==> config.mk <==
export PLATFORM = asap7
export DESIGN_NAME = vm_order_sequencer
export DESIGN_NICKNAME = d
export VERILOG_FILES = /design/src/rtl/vm_order_sequencer.sv
export SDC_FILE = /design/constraint.sdc
export NUM_CORES = 1
export LEC_CHECK = 0
export ABC_AREA = 1
export BUFFER_PORTS_ARGS = -buffer_cell BUFx2_ASAP7_75t_R
export CAP_MARGIN = 20
export CORE_MARGIN = 1
export CORE_UTILIZATION = 25
export CORNER = BC
export DETAILED_ROUTE_END_ITERATION = 16
export GPL_ROUTABILITY_DRIVEN = 0
export PLACE_DENSITY_LB_ADDON = 0.1
export SETUP_SLACK_MARGIN = 10.0
export SYNTH_ARGS = -nofsm -noshare
export SYNTH_HDL_FRONTEND = slang
export SYNTH_SLANG_ARGS = --single-unit
==> constraint.sdc <==
# times in ps, capacitances in fF
create_clock -name Clk -period 180 [get_ports Clk]
set_clock_uncertainty 15 [all_clocks]
set_input_delay 36 -clock Clk [delete_from_list [all_inputs] [get_ports Clk]]
set_output_delay 36 -clock Clk [all_outputs]
set_load 2 [all_outputs]
==> src/rtl/vm_order_sequencer.sv <==
`default_nettype none
// ============================================================================
// Module      : vm_order_sequencer
// Description : Coin/selection front end that holds the dispense decoder's
//               request lines until Ack, then pays change or refunds.
// Revision    : 1.0
// ============================================================================
module vm_order_sequencer #(
  parameter int PRICE   = 3,
  parameter int CNT_W   = 4,
  parameter int TIMEOUT = 200,
  parameter int TO_W    = 8
) (
  input  logic             Clk,
  input  logic             Rst,
  input  logic             CoinIn,
  input  logic             SelMojo,
  input  logic             SelFizzUp,
  input  logic             Cancel,
  input  logic             Ack,
  output logic             Mojo,
  output logic             Taka,
  output logic             FizzUp,
  output logic [CNT_W-1:0] Credit,
  output logic             Refund,
  output logic             Reject,
  output logic             Busy
);

  typedef enum logic [1:0] {
    S_IDLE    = 2'd0,
    S_COLLECT = 2'd1,
    S_ORDER   = 2'd2,
    S_REFUND  = 2'd3
  } state_t;

  localparam logic [CNT_W-1:0] C_PRICE   = CNT_W'(PRICE);
  localparam logic [CNT_W-1:0] C_MAX     = {CNT_W{1'b1}};
  localparam logic [TO_W-1:0]  C_TIMEOUT = TO_W'(TIMEOUT);

  state_t           r_state;
  logic             r_sel_mojo;
  logic             r_sel_fizz;
  logic [TO_W-1:0]  r_to;

  logic             w_sel_mojo;
  logic             w_sel_fizz;
  logic             w_activity;
  logic             w_can_order;
  logic [TO_W-1:0]  w_to_inc;
  logic [CNT_W-1:0] w_change;

  // A single button pulse replaces any earlier choice; both together set both.
  always_comb begin
    w_sel_mojo = r_sel_mojo;
    w_sel_fizz = r_sel_fizz;
    if (SelMojo && SelFizzUp) begin
      w_sel_mojo = 1'b1;
      w_sel_fizz = 1'b1;
    end else if (SelMojo) begin
      w_sel_mojo = 1'b1;
      w_sel_fizz = 1'b0;
    end else if (SelFizzUp) begin
      w_sel_mojo = 1'b0;
      w_sel_fizz = 1'b1;
    end
  end

  assign w_activity  = CoinIn | SelMojo | SelFizzUp;
  assign w_can_order = (Credit >= C_PRICE) && (r_sel_mojo || r_sel_fizz);
  assign w_to_inc    = r_to + 1'b1;
  assign w_change    = Credit - C_PRICE;

  always_ff @(posedge Clk) begin
    if (Rst) begin
      r_state    <= S_IDLE;
      Credit     <= '0;
      r_sel_mojo <= 1'b0;
      r_sel_fizz <= 1'b0;
      r_to       <= '0;
      Mojo       <= 1'b0;
      Taka       <= 1'b0;
      FizzUp     <= 1'b0;
      Refund     <= 1'b0;
      Reject     <= 1'b0;
      Busy       <= 1'b0;
    end else begin
      Refund <= 1'b0;
      Reject <= 1'b0;
      case (r_state)
        S_IDLE: begin
          r_sel_mojo <= w_sel_mojo;
          r_sel_fizz <= w_sel_fizz;
          if (CoinIn) begin
            Credit  <= CNT_W'(1);
            r_to    <= '0;
            r_state <= S_COLLECT;
          end
        end

        S_COLLECT: begin
          if (Cancel) begin
            Reject     <= CoinIn;
            r_sel_mojo <= 1'b0;
            r_sel_fizz <= 1'b0;
            r_to       <= '0;
            r_state    <= S_REFUND;
            Busy       <= 1'b1;
          end else if (w_can_order) begin
            // Order commits on registered credit/latches; inputs this cycle are not taken.
            Reject  <= CoinIn;
            Mojo    <= r_sel_mojo;
            FizzUp  <= r_sel_fizz;
            Taka    <= 1'b1;
            r_to    <= '0;
            r_state <= S_ORDER;
            Busy    <= 1'b1;
          end else begin
            if (CoinIn) begin
              if (Credit == C_MAX) begin
                Reject <= 1'b1;
              end else begin
                Credit <= Credit + 1'b1;
              end
            end
            r_sel_mojo <= w_sel_mojo;
            r_sel_fizz <= w_sel_fizz;
            if (w_activity) begin
              r_to <= '0;
            end else if (w_to_inc == C_TIMEOUT) begin
              r_to       <= '0;
              r_sel_mojo <= 1'b0;
              r_sel_fizz <= 1'b0;
              r_state    <= S_REFUND;
              Busy       <= 1'b1;
            end else begin
              r_to <= w_to_inc;
            end
          end
        end

        S_ORDER: begin
          Reject <= CoinIn;
          if (Ack) begin
            Mojo       <= 1'b0;
            Taka       <= 1'b0;
            FizzUp     <= 1'b0;
            r_sel_mojo <= 1'b0;
            r_sel_fizz <= 1'b0;
            if (r_sel_mojo && r_sel_fizz) begin
              r_state <= S_REFUND;
            end else begin
              Credit <= w_change;
              if (w_change != '0) begin
                r_state <= S_REFUND;
              end else begin
                r_state <= S_IDLE;
                Busy    <= 1'b0;
              end
            end
          end
        end

        S_REFUND: begin
          Reject <= CoinIn;
          if (Credit != '0) begin
            Refund <= 1'b1;
            Credit <= Credit - 1'b1;
          end else begin
            r_state <= S_IDLE;
            Busy    <= 1'b0;
          end
        end

        default: begin
          r_state <= S_IDLE;
          Busy    <= 1'b0;
        end
      endcase
    end
  end

endmodule
`default_nettype wire

==> summary.txt, run 1 <==
Critical path
  – FF-to-FF setup slack: -17 ps
  – Setup crit end kind: flip-flop
  – CP arrival: 210 ps
  – Critical path class: flip-flop to flip-flop
  – Crit path from: r_state[1]$_SDFFE_PP0P_
  – Worst path required time: 194 ps
  – R2R depth: 9
  – Reg2reg start: r_state[1]$_SDFFE_PP0P_
  – Crit path max fanout: 4
  – Startpoint types: flip-flop

Layout
  – Most common cell after layout, fill and taps aside: BUFx3
  – Commonest cells after routing, fill and taps aside: BUFx3 (77), INVx1 (27), DFFHQNx1 (21), NOR2x1 (21), OAI21x1 (20)
  – Fill cell total of the finished layout: a little over 500
  – Final core utilization: 0.373
  – Area grow syn2layout: 46.7%
  – Post-route cell area: ~35 µm²
  – Number of diodes: 0
  – Nets: 312
  – Share of layout cells above drive strength 1: 0.556
  – Final std cells w/o fill: 376

Yosys
  – Async SR Flop Fraction: 0
  – Top_reg_cell synth: DFFHQNx1
  – Mean Syn Cell Area: about 0.12 µm²
  – Synth Register Bits: 22
  – Cell Area, Synth: 24.2 µm²
  – Post-Syn Instances: 210
  – Syn Nets: 217
  – Synth cell types: 29
  – Yosys warnings: 1
  – Fraction of the yosys area taken by sequential cells: 0.265

Clock tree
  – TritonCTS clock tree: built
  – TritonCTS buffer count: 3
  – CTS Buffer Depth: 2
  – Reg clk slew, reported paths: 30 ps
  – Clk root buf: BUFx2
  – Post-CTS Hold Buffers: 0
  – Skew-Pair Late Insertion Delay: 37 ps
  – H-tree level count: 1
  – Clock sinks: 22

Timing
  – Period utilization: 1.09
  – Max Slew Vio Count: 0
  – Final Hold Viols: 0
  – Min setup slack post-route: -16.7 ps
  – Min Tclk post-route: 197 ps
  – Rel. slew slack: 0.749
  – Fmax: 5080 MHz
  – Unrepaired setup endpoints after global routing: yes
  – Worst Tran Pin Value: between 80 and 90 ps
  – Setup violations, final: 21

GRT
  – Total GRT Usage: 0.0483
  – Total global routing overflow: 0
  – Largest net degree at the start of global routing: 13
  – First-pass GRT wire length: 857 µm
  – Vias in the first global route: 1901

Drt
  – Vias/cell: 4.99
  – Wire per inst: 1.36 µm
  – Via count: 1877
  – Pre-Repair DR Iteration Count: 4
  – DRT iter0 DRCs: 13
  – DRC: 0
  – Post-route ant nets: 0
  – WL final: roughly 510 µm

Floorplan
  – Placeable Area: between 90 and 100 µm²
  – Placement Rows: 36
  – Total die area: 140 µm²
  – Die width: approximately 12 µm
  – I/O pin count: 17
  – Die height: approximately 12 µm
  – Starting Density: 0.255

Outcome
  – Status: complete, but fails checks
  – Failing checks: negative setup slack

Power
  – Lkg Pwr: 0.0269 µW
  – Final Power: 1300 µW
  – Peak VDD IR: between 8000 and 9000 µV
  – PD cells: roughly 37000 mW/mm²

Placement
  – Pre-CTS WS: -22.5 ps
  – PortBufs: 16
  – DP Area: 32.4 µm²
  – Post-DP HPWL: 428 µm
  – Inst Count DP: about 350

Min path
  – HP Class: input port to flip-flop
  – Hold_sp: Rst
  – Worst Hold Path Cells: 3

Flow run
  – Max-Cap Viols: 0
[cell families (layout without fill, tap and decap cells)]
logic type	after synthesis	after routing	share of synthesized area
compound gates	52	52	0.231
xor+xnor	4	4	0.0265
buf+inv	46	140	0.107
flops	22	22	0.265
simple gates	86	86	0.370
[worst max-delay path: stages, from the launching register on]
cell and delay [ps]:
DFFHQNx1 46, BUFx6f 18, INVx5 6, NOR2x2 12
NAND2x2 9, INVx1 11, AND3x4 23, NAND2x2 11
NAND2x2 11, AND4x2 24
[cell type report]
| type | count | area, µm² | share of cell area |
|---|---|---|---|
| Sequential cell | 22 | 6.43 | 0.181 |
| Inverter | 40 | 2.07 | 0.0584 |
| Multi-Input combinational cell | 142 | 15.9 | 0.448 |
| Timing Repair Buffer | 96 | 8.63 | 0.243 |
| Tap cell | 72 | 2.10 | 0.0592 |
| Clock buffer | 4 | 0.335 | 0.00945 |
[registers in the layout (all words and copies together) (netlist names)]
signal,count
r_to,8
Taka,1
r_sel_mojo,1
FizzUp,1
Mojo,1
Reject,1
r_state,2
Busy,1
Refund,1
r_sel_fizz,1
Credit,4
[cells in the mapped netlist (3+ instances only)]
library cell	number	area, µm²
INVx1	34	1.49
DFFHQNx1	22	6.42
NOR2x1	22	1.92
OAI21x1	20	2.33
NAND2x1	19	1.66
AND2x2	15	1.31
AO21x1	14	1.22
OA21x2	9	0.919
AND3x1	7	0.612
NAND2x2	7	1.02
NOR2x2	7	1.02
AOI21x1	5	0.583
BUFx2	3	0.219
BUFx6f	3	0.437
NAND3x1	3	0.481
XOR2x2	3	0.481
[report_power, final]
part	internal, µW	total (µW)	switching [µW]
clock	36.2	99.7	63.5
sequential	244	266	21.9
combinational	469	932	463
[metrics by stage]
stage / hold WS [ps] / setup TNS (ps)
after floorplan: 31.5 / -242
after global placement: 28.5 / -302
after detailed placement: 29.0 / -282
after CTS: 0.893 / -229
after global routing: 1.10 / -379
final: 1.54 / -221
[layer usage]
layer	GRT usage	wire, µm	part of all wire	vias to the layer above
M2	0.115	243	0.48	986
M6	0	0	0	0
M4	0.0108	20	0.039	7
M7	0	0	0	-
M3	0.0972	240	0.47	39
M1	-	-	-	845
M5	0.0111	8	0.016	0
[what timing repair did]
item,in CTS,in global routing
gates resized for setup,22,5
setup endpoints to repair,24,24
pin swaps,14,17
setup buffers,15,6
[path summary, 6_finish.rpt]
kind / to
worst max-delay path: r_to[2]$_SDFFE_PP0P_
worst min-delay path: r_state[0]$_SDFFE_PP0P_
worst max register to register: r_to[2]$_SDFFE_PP0P_
worst min register to register: Busy$_SDFFE_PP0P_
No activity file was read; power rests on OpenSTA's default activity.
==> run 2: changes to the inputs <==
--- a/config.mk
+++ b/config.mk
@@ -6,14 +6,14 @@
 export NUM_CORES = 1
 export LEC_CHECK = 0
 export ABC_AREA = 1
-export BUFFER_PORTS_ARGS = -buffer_cell BUFx2_ASAP7_75t_R
+export BUFFER_PORTS_ARGS = -buffer_cell BUFx4_ASAP7_75t_R
 export CAP_MARGIN = 20
-export CORE_MARGIN = 1
 export CORE_UTILIZATION = 25
 export CORNER = BC
 export DETAILED_ROUTE_END_ITERATION = 16
 export GPL_ROUTABILITY_DRIVEN = 0
 export PLACE_DENSITY_LB_ADDON = 0.1
+export RECOVER_POWER = 50
 export SETUP_SLACK_MARGIN = 10.0
 export SYNTH_ARGS = -nofsm -noshare
 export SYNTH_HDL_FRONTEND = slang
==> run 2 against run 1 <==
  * Cell area decreased by 1.6%
  * Count of clock-buffer cells in the layout decreased by 1
  * Hold slack got worse by 7.4 ps
  * Critical endpoint is now Busy$_SDFFE_PP0P_
  * The flow finishes with violations (negative hold slack, negative setup slack)
  * Combinational power about the same
  * Register-to-register slack got worse by 2 ps
  * Utilization decreased by 0.60 points
  * Critical path depth increased by 1
  * Highest routed layer unchanged
  * Clock power decreased by 8.0%
  * Critical path type unchanged
  * Global-route usage decreased by 0.13 points
==> summary.txt, run 2 (synthesis gave the netlist of run 1 again) <==
Timing
  – Max Slew Vio Count: 0
  – WHS: -5.81 ps
  – Fmax: 5040 MHz
  – Worst Tran Pin Value: 47.3 ps
  – Period utilization: 1.10
  – Final Hold Viols: 4
  – Unrepaired setup endpoints after global routing: yes
  – Min setup slack post-route: -18.5 ps
  – Min Tclk post-route: between 150 and 200 ps
  – Rel. slew slack: 0.852
  – TNS Setup: -205 ps
  – Setup violations, final: 20

Outcome
  – Status: complete, but fails checks
  – Failing checks: negative hold slack, negative setup slack

Floorplan
  – Die width: 11.8 µm
  – Die height: 11.8 µm
  – I/O pin count: 17
  – Total die area: between 100 and 150 µm²
  – Placement Rows: 36
  – Placeable Area: 95.0 µm²
  – Starting Density: 0.255

Layout
  – Reg with most FFs: r_to
  – Final core utilization: 0.367
  – Area grow syn2layout: 44.3%
  – Most common cell after layout, fill and taps aside: BUFx3
  – Commonest cells after routing, fill and taps aside: BUFx3 (65), INVx1 (28), NOR2x1 (22)
  – Post-route cell area: 34.9 µm²
  – Biggest regs: r_to (8), Credit (4), r_state (2)
  – Share of layout cells above drive strength 1: 0.536
  – Number of diodes: 0
  – Nets: 303
  – Max reg flops: 8

GRT
  – Vias in the first global route: between 1500 and 2000
  – Total GRT Usage: 0.0470
  – Largest net degree at the start of global routing: 17
  – First-pass GRT wire length: 835 µm
  – Total global routing overflow: 0

Power
  – Peak VDD IR: about 6300 µV
  – Sequential Power Share: 0.206
  – Clock Power Share: 0.071
  – Internal power: 743 µW
  – PD cells: ~37000 mW/mm²
  – P_sw: around 550 µW
  – Lkg Pwr: 0.0264 µW
  – Switching Share: 0.423
  – Gate power share: 0.722

Drt
  – DRC: 0
  – Vias/cell: 5.06
  – Post-route ant nets: 0
  – DRT iter0 DRCs: 17
  – Wire per inst: 1.35 µm
  – Via count: 1858
  – WL final: 496 µm
  – Pre-Repair DR Iteration Count: 3

Critical path
  – Crit path max fanout: 5
  – Critical path class: flip-flop to flip-flop
  – CP arrival: about 210 ps
  – Worst path required time: 193 ps
  – Startpoint types: flip-flop
  – Setup crit end kind: flip-flop

Placement
  – PortBufs: 16
  – DP Area: 32.8 µm²
  – Post-DP HPWL: around 420 µm

Clock tree
  – TritonCTS buffer count: 3
  – Clock sinks: 22
  – H-tree level count: 1
  – Reg clk slew, reported paths: 33 ps
  – TritonCTS clock tree: built
  – Clk root buf: BUFx2
  – Skew-Pair Late Insertion Delay: 38 ps
  – CTS Buffer Depth: 2

Flow run
  – Max-Cap Viols: 0

Min path
  – HP Class: input port to flip-flop
## run 2: worst max-delay path, stage by stage, from the launching register on
cell and delay [ps]:
DFFHQNx1 49, NOR2x2 16, NAND2x2 16, INVx3 8
NAND2x2 10, NAND2x2 10, OAI21x1 13, OAI21x1 21
NOR2x1 13, NAND2x1 8, AOI21x1 9
## run 2: routing by layer
| layer | GRT usage | wire (µm) | vias up |
|---|---|---|---|
| M1 | - | - | 826 |
| M2 | 0.114 | 231 | 981 |
| M3 | 0.0918 | 228 | 42 |
| M4 | 0.0119 | 27 | 9 |
| M5 | 0.0105 | 8 | 0 |
| M6 | 0 | 0 | 0 |
| M7 | 0 | 0 | - |
## run 2: final cells by class
class | count | area (µm²)
repair buffers | 87 | 8.37
well taps | 72 | 2.10
flip-flops and latches | 22 | 6.43
fillers | 525 | 60.1
multi-input cells | 142 | 15.7
clock inverters | 1 | 0.0729
inverters | 40 | 2.04
clock buffers | 3 | 0.219
## run 2: power groups by stage
stage / Sequential, µW / Clock (µW) / Combinational [µW]
final: 266 / 91.7 / 930
after global routing: 268 / 102 / 972
after CTS: 266 / 96.4 / 892
after detailed placement: 274 / 0 / 822
after global placement: 274 / 0 / 827
after floorplan: 276 / 0 / 563
## run 2: path summary, 6_finish.rpt
kind | start | to | slack [ps] | cells past startpoint
worst max-delay path | r_to[1]$_SDFFE_PP0P_ | Busy$_SDFFE_PP0P_ | -18 | 10
worst max register to register | r_to[1]$_SDFFE_PP0P_ | Busy$_SDFFE_PP0P_ | -18 | 10
worst min-delay path | Rst | r_state[1]$_SDFFE_PP0P_ | -6 | 2
worst min register to register | Busy$_SDFFE_PP0P_ | Busy$_SDFFE_PP0P_ | 30 | 3
## run 2: stage by stage
step	total power (µW)	setup WS, ps	std cells
after floorplan	839	-20.4	210
after global placement	1100	-20.1	350
after detailed placement	1100	-20.6	350
after CTS	1260	-20.1	363
after global routing	1340	-28.7	367
final	1290	-18.5	367
## run 2: what timing repair did
action,CTS,global route
setup buffers,9,6
hold endpoints to repair,4,4
endpoints found under the setup margin,24,25
pin swaps,11,19
gates resized for setup,16,6
==> run 3: changes to the inputs <==
--- a/config.mk
+++ b/config.mk
@@ -8,7 +8,8 @@
 export ABC_AREA = 1
 export BUFFER_PORTS_ARGS = -buffer_cell BUFx4_ASAP7_75t_R
 export CAP_MARGIN = 20
-export CORE_UTILIZATION = 25
+export CORE_ASPECT_RATIO = 1.1
+export CORE_UTILIZATION = 45
 export CORNER = BC
 export DETAILED_ROUTE_END_ITERATION = 16
 export GPL_ROUTABILITY_DRIVEN = 0
==> run 3 against run 2 <==
  * Clock power rose by 0.4%
  * Sequential power barely moved
  * Die area fell by 38%
  * Sequential share of layout area barely moved
  * Non-clock buffer count rose by 3
  * Combinational power rose by 1%
  * Routed wire length rose by 2.0%
  * The run ends with negative setup slack unresolved
  * Flip-flop and latch count did not move
==> summary.txt, run 3 (synthesis gave the netlist of run 1 again) <==
Timing
  – Min Tclk post-route: 197 ps
  – Unrepaired setup endpoints after global routing: yes
  – Setup violations, final: 22
  – Worst Tran Pin Value: 42.8 ps
  – Period utilization: 1.09
  – Max Slew Vio Count: 0
  – Fmax: approximately 5000 MHz
  – WHS: 6.22 ps
  – Rel. slew slack: 0.866
  – Final Hold Viols: 0
  – Min setup slack post-route: -16.8 ps

GRT
  – Total global routing overflow: 0
  – Vias in the first global route: 1981
  – Total GRT Usage: 0.0773
  – Largest net degree at the start of global routing: 14
  – First-pass GRT wire length: roughly 850 µm

Outcome
  – Failing checks: negative setup slack
  – Status: complete, but fails checks

Clock tree
  – TritonCTS clock tree: built
  – H-tree level count: 1
  – Reg clk slew, reported paths: 32 ps
  – Clock sinks: 22
  – CTS Buffer Depth: 2
  – TritonCTS buffer count: 3
  – Clk root buf: BUFx2
  – Skew-Pair Late Insertion Delay: 37 ps

Critical path
  – CP arrival: 212 ps
  – Top delay family on crit path: simple AND/OR/NAND/NOR gates
  – Setup crit end kind: flip-flop
  – CP max stage delay: 44 ps
  – Crit path buf inv count: 3
  – Worst path cell trace: BUFx6f -> BUFx3 -> NOR2x2 -> INVx1 -> AO21x1 -> AND3x1 -> NAND2x1 -> NOR2x1 -> NAND2x1 -> AOI21x1
  – Worst path required time: 196 ps
  – Critical path class: flip-flop to flip-flop
  – Crit path top cell by count: NAND2x1
  – Crit path max fanout: 5
  – Critical path's slowest cell: DFFHQNx1
  – Startpoint types: flip-flop

Floorplan
  – Starting Density: 0.463
  – Die width: 8.99 µm
  – Die height: approximately 9.7 µm
  – Placement Rows: 28
  – I/O pin count: 17
  – Placeable Area: 52.3 µm²
  – Total die area: 87.1 µm²

Power
  – Lkg Pwr: 0.0268 µW
  – Gate power share: 0.724
  – Switching Share: 0.427
  – PD cells: 37300 mW/mm²
  – Clock Power Share: 0.071
  – Peak VDD IR: 7940 µV
  – P_sw: 555 µW
  – Sequential Power Share: 0.205
  – Internal power: 746 µW

Layout
  – Share of layout cells above drive strength 1: 0.550
  – Number of diodes: 0
  – Reg with most FFs: r_to
  – Final core utilization: 0.668
  – Biggest regs: r_to (8), Credit (4), r_state (2)
  – Area grow syn2layout: 44.2%
  – Nets: between 300 and 400
  – Max reg flops: 8
  – Most common cell after layout, fill and taps aside: BUFx3
  – Commonest cells after routing, fill and taps aside: BUFx3 (67), INVx1 (25), DFFHQNx1 (21), NOR2x1 (21), OAI21x1 (20)

Drt
  – DRC: 0
  – Pre-Repair DR Iteration Count: 3
  – Post-route ant nets: 0
  – M3 Wirelength: ~270 µm
  – DRT iter0 DRCs: 26
  – M4 Routed Length: 28 µm
  – WL final: a little over 500 µm
  – Wire per inst: between 1 and 1.5 µm
  – Vias/cell: 5.61
  – Via count: 1987
  – M2 WL: 197 µm

Flow run
  – Max-Cap Viols: 0

Placement
  – Post-DP HPWL: between 400 and 500 µm
  – PortBufs: 16

Min path
  – HP Class: input port to flip-flop
run 3: final timing paths:
kind / start / end / slack, ps / cells after the start
worst max-delay path: r_state[1]$_SDFFE_PP0P_ / Busy$_SDFFE_PP0P_ / -17 / 10
worst min-delay path: Rst / Refund$_SDFF_PP0_ / 6 / 3
worst min register to register: Busy$_SDFFE_PP0P_ / Busy$_SDFFE_PP0P_ / 32 / 3
worst max register to register: r_state[1]$_SDFFE_PP0P_ / Busy$_SDFFE_PP0P_ / -17 / 10
run 3: cell type report:
type	instances	area, µm²
timing repair buffer	90	8.54
clock buffer	3	0.219
fill	274	17.4
inverter	40	2.08
multi-input combinational	142	15.9
sequential	22	6.43
tap	56	1.63
clock inverter	1	0.0729
run 3: metrics by stage:
step | setup WS, ps | instances | area [µm²] | TNS, ps | power [µW]
2_1_floorplan | -20.4 | 210 | 24.5 | -242 | 839
3_3_place_gp | -17.6 | 332 | 32.1 | -217 | 1080
3_5_place_dp | -19.8 | 332 | 32.1 | -251 | 1090
4_1_cts | -16.0 | 349 | 34.2 | -214 | 1260
5_1_grt | -22.3 | 354 | 34.9 | -345 | 1340
6_report | -16.8 | 354 | 34.9 | -213 | 1300
run 3: layer usage:
| metal | up-vias | GRT usage | share of wire |
|---|---|---|---|
| M5 | 0 | 0.0133 | 0.012 |
| M2 | 1074 | 0.167 | 0.39 |
| M3 | 72 | 0.174 | 0.54 |
| M1 | 833 | - | - |
| M6 | 0 | 0 | 0 |
| M7 | - | 0 | 0 |
| M4 | 8 | 0.0135 | 0.055 |
run 3: power by group through the flow:
stage	sequential [µW]	clock (µW)	combinational, µW
2_1_floorplan	276	0	563
3_3_place_gp	274	0	808
3_5_place_dp	275	0	817
4_1_cts	267	93.7	900
5_1_grt	269	99.8	974
6_report	267	92.1	941
run 3: worst register-to-register path, stage delays in order, from the launching register on:
cell and delay [ps]:
DFFHQNx1 44, BUFx6f 17, BUFx3 15, NOR2x2 10, INVx1 10, AO21x1 15
AND3x1 22, NAND2x1 12, NOR2x1 12, NAND2x1 9, AOI21x1 9
run 3: what timing repair did:
action / in CTS / in global routing
pin swaps: 7 / 10
resized for setup: 21 / 7
endpoints found under the setup margin: 24 / 25
hold buffers: 2 / 0
setup buffers: 11 / 5
hold endpoints to repair: 4 / 0
